### src/rtl/rram_host_pkg.sv
// Shared types and opcode constants for the RRAM host-side FIFO bridge.
package rram_host_pkg;

    localparam int INSTR_W = 20;
    localparam int DATA_W  = 64;

    typedef logic [INSTR_W-1:0] instr_t;
    typedef logic [DATA_W-1:0]  data_t;

    localparam logic [3:0] OP_STORE    = 4'h4;
    localparam logic [3:0] OP_READ     = 4'h5;
    localparam logic [3:0] OP_STORE_HW = 4'h6;

endpackage

### src/rtl/rram_fwft_fifo.sv
// First-word-fall-through circular buffer; head is forced to zero while empty.
module rram_fwft_fifo import rram_host_pkg::*; #(
    parameter int WIDTH = 64,
    parameter int DEPTH = 16
) (
    input  logic                       CLK,
    input  logic                       reset,
    input  logic                       wr_en,
    input  logic                       rd_en,
    input  logic [WIDTH-1:0]           din,
    output logic [WIDTH-1:0]           dout,
    output logic                       full,
    output logic                       empty,
    output logic [$clog2(DEPTH):0]     count,
    output logic                       overflow,
    output logic                       underflow
);

    localparam int AW = $clog2(DEPTH);
    localparam int CW = $clog2(DEPTH) + 1;

    logic [WIDTH-1:0] mem [DEPTH];
    logic [AW-1:0]    wr_ptr;
    logic [AW-1:0]    rd_ptr;
    logic [CW-1:0]    count_q;
    logic             do_wr;
    logic             do_rd;

    assign full      = (count_q == CW'(DEPTH));
    assign empty     = (count_q == '0);
    assign count     = count_q;
    assign do_wr     = wr_en & ~full;
    assign do_rd     = rd_en & ~empty;
    assign overflow  = wr_en & full;
    assign underflow = rd_en & empty;
    assign dout      = empty ? '0 : mem[rd_ptr];

    // Power-of-two depth lets the pointers wrap by natural overflow.
    always_ff @(posedge CLK) begin
        if (reset) begin
            wr_ptr  <= '0;
            rd_ptr  <= '0;
            count_q <= '0;
        end else begin
            if (do_wr) wr_ptr <= wr_ptr + AW'(1);
            if (do_rd) rd_ptr <= rd_ptr + AW'(1);
            case ({do_wr, do_rd})
                2'b10:   count_q <= count_q + CW'(1);
                2'b01:   count_q <= count_q - CW'(1);
                default: count_q <= count_q;
            endcase
        end
    end

    always_ff @(posedge CLK) begin
        if (do_wr) mem[wr_ptr] <= din;
    end

endmodule

### src/rtl/rram_host_fifo_bridge.sv
// Host-side buffering for rram_controller_fsm: instruction/data FIFOs toward the
// controller, result FIFO back to the host, plus sticky protocol-error flags.
module rram_host_fifo_bridge import rram_host_pkg::*; #(
    parameter int INSTR_WIDTH   = 4,
    parameter int OPCODE_WIDTH  = 16,
    parameter int DATAIN_WIDTH  = 64,
    parameter int DATAOUT_WIDTH = 64,
    parameter int INST_DEPTH    = 8,
    parameter int DATA_DEPTH    = 16,
    parameter int OUT_DEPTH     = 16
) (
    input  logic                                CLK,
    input  logic                                reset,
    input  logic                                host_instr_valid,
    output logic                                host_instr_ready,
    input  logic [INSTR_WIDTH+OPCODE_WIDTH-1:0] host_instr,
    input  logic                                host_data_valid,
    output logic                                host_data_ready,
    input  logic [DATAIN_WIDTH-1:0]             host_data,
    output logic                                host_res_valid,
    input  logic                                host_res_ready,
    output logic [DATAOUT_WIDTH-1:0]            host_res,
    input  logic                                pop_n_instFIFO,
    output logic                                empty_instFIFO,
    output logic [INSTR_WIDTH+OPCODE_WIDTH-1:0] dout_instFIFO,
    input  logic                                pop_n_iFIFO,
    output logic                                empty_iFIFO,
    output logic [DATAIN_WIDTH-1:0]             dout_iFIFO,
    input  logic                                push_n_oFIFO,
    output logic                                full_oFIFO,
    input  logic [DATAOUT_WIDTH-1:0]            din_oFIFO,
    input  logic                                err_clr,
    output logic                                err_inst_underflow,
    output logic                                err_data_underflow,
    output logic                                err_out_overflow,
    output logic [$clog2(INST_DEPTH):0]         inst_count,
    output logic [$clog2(DATA_DEPTH):0]         data_count,
    output logic [$clog2(OUT_DEPTH):0]          out_count,
    output logic                                idle
);

    logic inst_full, data_full, out_empty;
    logic inst_udf, data_udf, out_ovf;
    logic inst_ovf_unused, data_ovf_unused, out_udf_unused;

    assign host_instr_ready = ~inst_full;
    assign host_data_ready  = ~data_full;
    assign host_res_valid   = ~out_empty;

    rram_fwft_fifo #(.WIDTH(INSTR_WIDTH+OPCODE_WIDTH), .DEPTH(INST_DEPTH)) u_inst_fifo (
        .CLK(CLK), .reset(reset),
        .wr_en(host_instr_valid & host_instr_ready), .rd_en(~pop_n_instFIFO),
        .din(host_instr), .dout(dout_instFIFO),
        .full(inst_full), .empty(empty_instFIFO), .count(inst_count),
        .overflow(inst_ovf_unused), .underflow(inst_udf)
    );

    rram_fwft_fifo #(.WIDTH(DATAIN_WIDTH), .DEPTH(DATA_DEPTH)) u_data_fifo (
        .CLK(CLK), .reset(reset),
        .wr_en(host_data_valid & host_data_ready), .rd_en(~pop_n_iFIFO),
        .din(host_data), .dout(dout_iFIFO),
        .full(data_full), .empty(empty_iFIFO), .count(data_count),
        .overflow(data_ovf_unused), .underflow(data_udf)
    );

    // The controller push is passed raw so the FIFO can flag a push into a full buffer.
    rram_fwft_fifo #(.WIDTH(DATAOUT_WIDTH), .DEPTH(OUT_DEPTH)) u_out_fifo (
        .CLK(CLK), .reset(reset),
        .wr_en(~push_n_oFIFO), .rd_en(host_res_ready & host_res_valid),
        .din(din_oFIFO), .dout(host_res),
        .full(full_oFIFO), .empty(out_empty), .count(out_count),
        .overflow(out_ovf), .underflow(out_udf_unused)
    );

    // A new error in the same cycle as err_clr keeps the flag set.
    always_ff @(posedge CLK) begin
        if (reset) begin
            err_inst_underflow <= 1'b0;
            err_data_underflow <= 1'b0;
            err_out_overflow   <= 1'b0;
        end else begin
            err_inst_underflow <= inst_udf | (err_inst_underflow & ~err_clr);
            err_data_underflow <= data_udf | (err_data_underflow & ~err_clr);
            err_out_overflow   <= out_ovf  | (err_out_overflow   & ~err_clr);
        end
    end

    assign idle = empty_instFIFO & empty_iFIFO & (out_count == '0);

endmodule
### config.mk
export PLATFORM = ihp-sg13g2
export DESIGN_NAME = rram_host_fifo_bridge
export DESIGN_NICKNAME = d
export VERILOG_FILES = /design/src/rtl/rram_host_pkg.sv /design/src/rtl/rram_fwft_fifo.sv /design/src/rtl/rram_host_fifo_bridge.sv
export SDC_FILE = /design/constraint.sdc
export NUM_CORES = 2
export LEC_CHECK = 0
export BUFFER_PORTS_ARGS = -buffer_cell sg13g2_buf_2
export CELL_PAD_IN_SITES_DETAIL_PLACEMENT = 0
export CELL_PAD_IN_SITES_GLOBAL_PLACEMENT = 2
export CORE_AREA = 25 25 577 800
export CTS_CLUSTER_SIZE = 5
export DETAILED_ROUTE_END_ITERATION = 6
export DIE_AREA = 0 0 602 825
export PLACE_DENSITY_LB_ADDON = 0.15
export SLEW_MARGIN = 15
export SYNTH_ARGS = -nofsm -noshare
export SYNTH_HDL_FRONTEND = slang
export SYNTH_SLANG_ARGS = --single-unit
### constraint.sdc
create_clock -name CLK -period 2.75 [get_ports CLK]
set_input_delay 0.6875 -clock CLK [delete_from_list [all_inputs] [get_ports CLK]]
set_output_delay 0.6875 -clock CLK [all_outputs]
set_load 0.02 [all_outputs]
==> results.json <==
{
  "post-route-period-util_pct": 92.98,
  "setup_viol": 0,
  "core_sq_um": 425300,
  "path_class": "reg -> out",
  "synth_mux_area_share_pct": 34.60,
  "synthCells": 6363,
  "antenna_found_initial": 9,
  "hold_violations": 0,
  "fin_worst_skew_ns": 0.01755,
  "synth_top_area_cell": "dfrbpq_1",
  "drc": 0,
  "finalSetupTns_ns": 0,
  "utilization_pct": 56.93,
  "num_rows": 204,
  "end_kind": "output pin",
  "setup.worst_path.start_class": "flop",
  "ys_top_cells_by_area": "dfrbpq_1 (58%), mux2_1 (21%), mux4_1 (14%), buf_8 (2.0%), buf_1 (1.6%)",
  "die_y_um": 825,
  "drive_gt1_share_pct": 14.78,
  "start_util_pct": 44.90,
  "yosys_warnings": 1,
  "ys_seq_area_share_pct": 57.93,
  "worst_slack_ns": 0.1929,
  "wirelength_um": 380600,
  "cts_buffers": 589,
  "cp.required_ns": 2.06,
  "crit_fanout": 8,
  "critical_path_arrival_ns": 1.87,
  "place_congestion": 0.4916,
  "mostFrequentLayoutCells": "tiehi (2,258), dfrbpq_1 (2,248), mux2_1 (2,214), buf_16 (693), mux4_1 (680)",
  "dpl.hpwl_um": 278600,
  "synth_comb_area_leader": "multiplexers",
  "ios": 329,
  "syn_avg_cell_area_sq_um": 30.01,
  "netlist.area_leader.share_pct": 57.93,
  "place_ws_ns": 0.2633,
  "clk_pin_slew_ns": 0.02,
  "first_iter_violations": 2299,
  "cts-root-buf": "buf_16",
  "syn_to_final_growth_pct": 26.78,
  "clock-sinks": 2258,
  "period_needed_ns": 2.557,
  "clock_path_buffers": 4,
  "vias_per_cell": 5.903,
  "run_status": "finished, violations left",
  "grt_max_degree": 17,
  "io_buffers": 328,
  "tap_cells": 0,
  "grt_usage_pct": 9.667,
  "synth_compound_area_share_pct": 0.3372,
  "drtPass1Iterations": 4,
  "route.metal4.wl_um": 2790,
  "die_w_um": 602,
  "die-area_sq_um": 496700,
  "violations": "max-fanout violations",
  "vdd_drop_max_v": 0.01292,
  "synth_simple_gate_area_share_pct": 1.590,
  "drv_cap": 0,
  "min_path_type": "reg -> reg",
  "worstMarginPinSlew_ns": 0.5659,
  "mostFrequentLayoutCell": "tiehi",
  "slew_viol_final": 0,
  "cts_max_level": 7,
  "grt_pass1_vias": 65620,
  "clk_latency_ns": 0.49,
  "cts_tree": "built",
  "synth_flop_cell": "dfrbpq_1",
  "max_freq_mhz": 391.1,
  "rsz0062_at_grt": "true",
  "synth_cell_type_count": 37,
  "ant_nets": 0,
  "final_area_sq_um": 242100,
  "grt_pass1_wl_um": 553500,
  "nets": 9980,
  "wl_metal2_um": 214100,
  "ys_ff_latch": 2258,
  "leakage_nw": 13580,
  "synthXorXnorAreaFrac_pct": 0.1748,
  "grt_remaining_overflow": 0,
  "avgRoutedWirePerCell_um": 38.50,
  "drv_fanout": 9,
  "pwr_density_cell_nw_per_um2": 470.5,
  "route.vias.total": 58360,
  "netlist_area_sq_um": 191000,
  "slew_headroom_pct": 77.43,
  "metal3_length_um": 163600,
  "place_area_sq_um": 209500
}
-- critical path: stages (launching register included) --
cell and delay, ns:
dfrbpq_2 0.28, buf_1 0.13, buf_8 0.10, buf_4 0.12
mux4_1 0.26, mux4_1 0.29, and2_1 0.11, buf_2 0.10
-- report_power, final --
| part | internal (mW) | switching, mW |
|---|---|---|
| clock network | 34.1 | 13.1 |
| logic | 8.35 | 6.85 |
| registers | 50.0 | 1.46 |
| total | 92.5 | 21.4 |
-- flip-flops by register name (all words and copies together) (netlist names), named ones only --
name and count:
u_data_fifo.count 5, err_data_underflow 1, u_out_fifo.count 5, u_out_fifo.wr_ptr 4, u_inst_fifo.count 4, err_inst_underflow 1
u_inst_fifo.mem 160, u_data_fifo.wr_ptr 4, u_data_fifo.mem 1024, u_inst_fifo.rd_ptr 3, u_out_fifo.mem 1024, u_data_fifo.rd_ptr 4
u_out_fifo.rd_ptr 4, u_inst_fifo.wr_ptr 3, err_out_overflow 1
-- logic make-up (layout without fill, tap and decap cells) --
| kind of cell | count (synthesis) | count (layout) |
|---|---|---|
| muxes | 2894 | 2894 |
| DFF | 2258 | 2258 |
| buffers and inverters | 791 | 2053 |
| and+or+nand+nor | 329 | 329 |
| AOI/OAI and AO/OA | 67 | 67 |
| xor gates and xnor gates | 23 | 23 |
| other | 1 | 2262 |
-- synth_stat cells, drive strengths merged (10+ instances only) --
| cell type | instances |
|---|---|
| and2 | 70 |
| nor2 | 48 |
| nor3 | 15 |
| a21oi | 46 |
| xnor2 | 10 |
| dfrbpq | 2258 |
| nand2 | 55 |
| nor2b | 72 |
| o21ai | 10 |
| inv | 23 |
| buf | 768 |
| mux2 | 2214 |
| nand2b | 29 |
| xor2 | 13 |
| nand3 | 18 |
| mux4 | 680 |
-- worst paths after layout --
check                        start                     end  slack (ns)  depth (start not counted)
min reg2reg  u_inst_fifo.wr_ptr[0]   u_inst_fifo.wr_ptr[0]        0.30                          2
max                           flop            host_res[16]        0.19                          7
min          u_inst_fifo.wr_ptr[0]   u_inst_fifo.wr_ptr[0]        0.30                          2
max reg2reg   u_data_fifo.count[0]  u_data_fifo.mem[9][57]        0.36                          8
-- timing repair --
action | 4_1_cts | 5_1_grt
gates resized for setup | 161 | 169
setup endpoints to repair | 132 | 116
setup buffers | 16 | 37
hold buffers | 0 | 0
pin swaps | 2 | 21
-- layer usage --
metal | vias to the layer above | global-route usage [%] | part of all wire, %
Metal3 | 313 | 15.26 | 43
Metal2 | 27170 | 24.10 | 56
Metal1 | 30870 | - | -
Metal4 | 10 | 0.1071 | 0.73
Metal5 | - | 0 | 0.019
-- final cells by class --
class / instances / area, sq um
fillers: 20350 / 183200
flip-flops and latches: 2258 / 110600
multi-input cells: 3313 / 70150
clock buffers: 649 / 29440
tie cells: 2258 / 16390
repair buffers: 1380 / 15340
inverters: 23 / 125.2
diodes: 4 / 21.77
clock inverters: 1 / 7.258
-- stage by stage --
stage | hold slack, ns | cells | power, mW
4_1_cts | 0.1614 | 9846 | 113.9
5_1_grt | 0.1508 | 9882 | 117.2
6_report | 0.2980 | 9886 | 113.9
2_1_floorplan | 0.2777 | 8620 | 61.35
3_5_place_dp | 0.2944 | 9181 | 66.41
3_3_place_gp | 0.2898 | 9181 | 66.26
No activity file was read; power rests on OpenSTA's default activity.
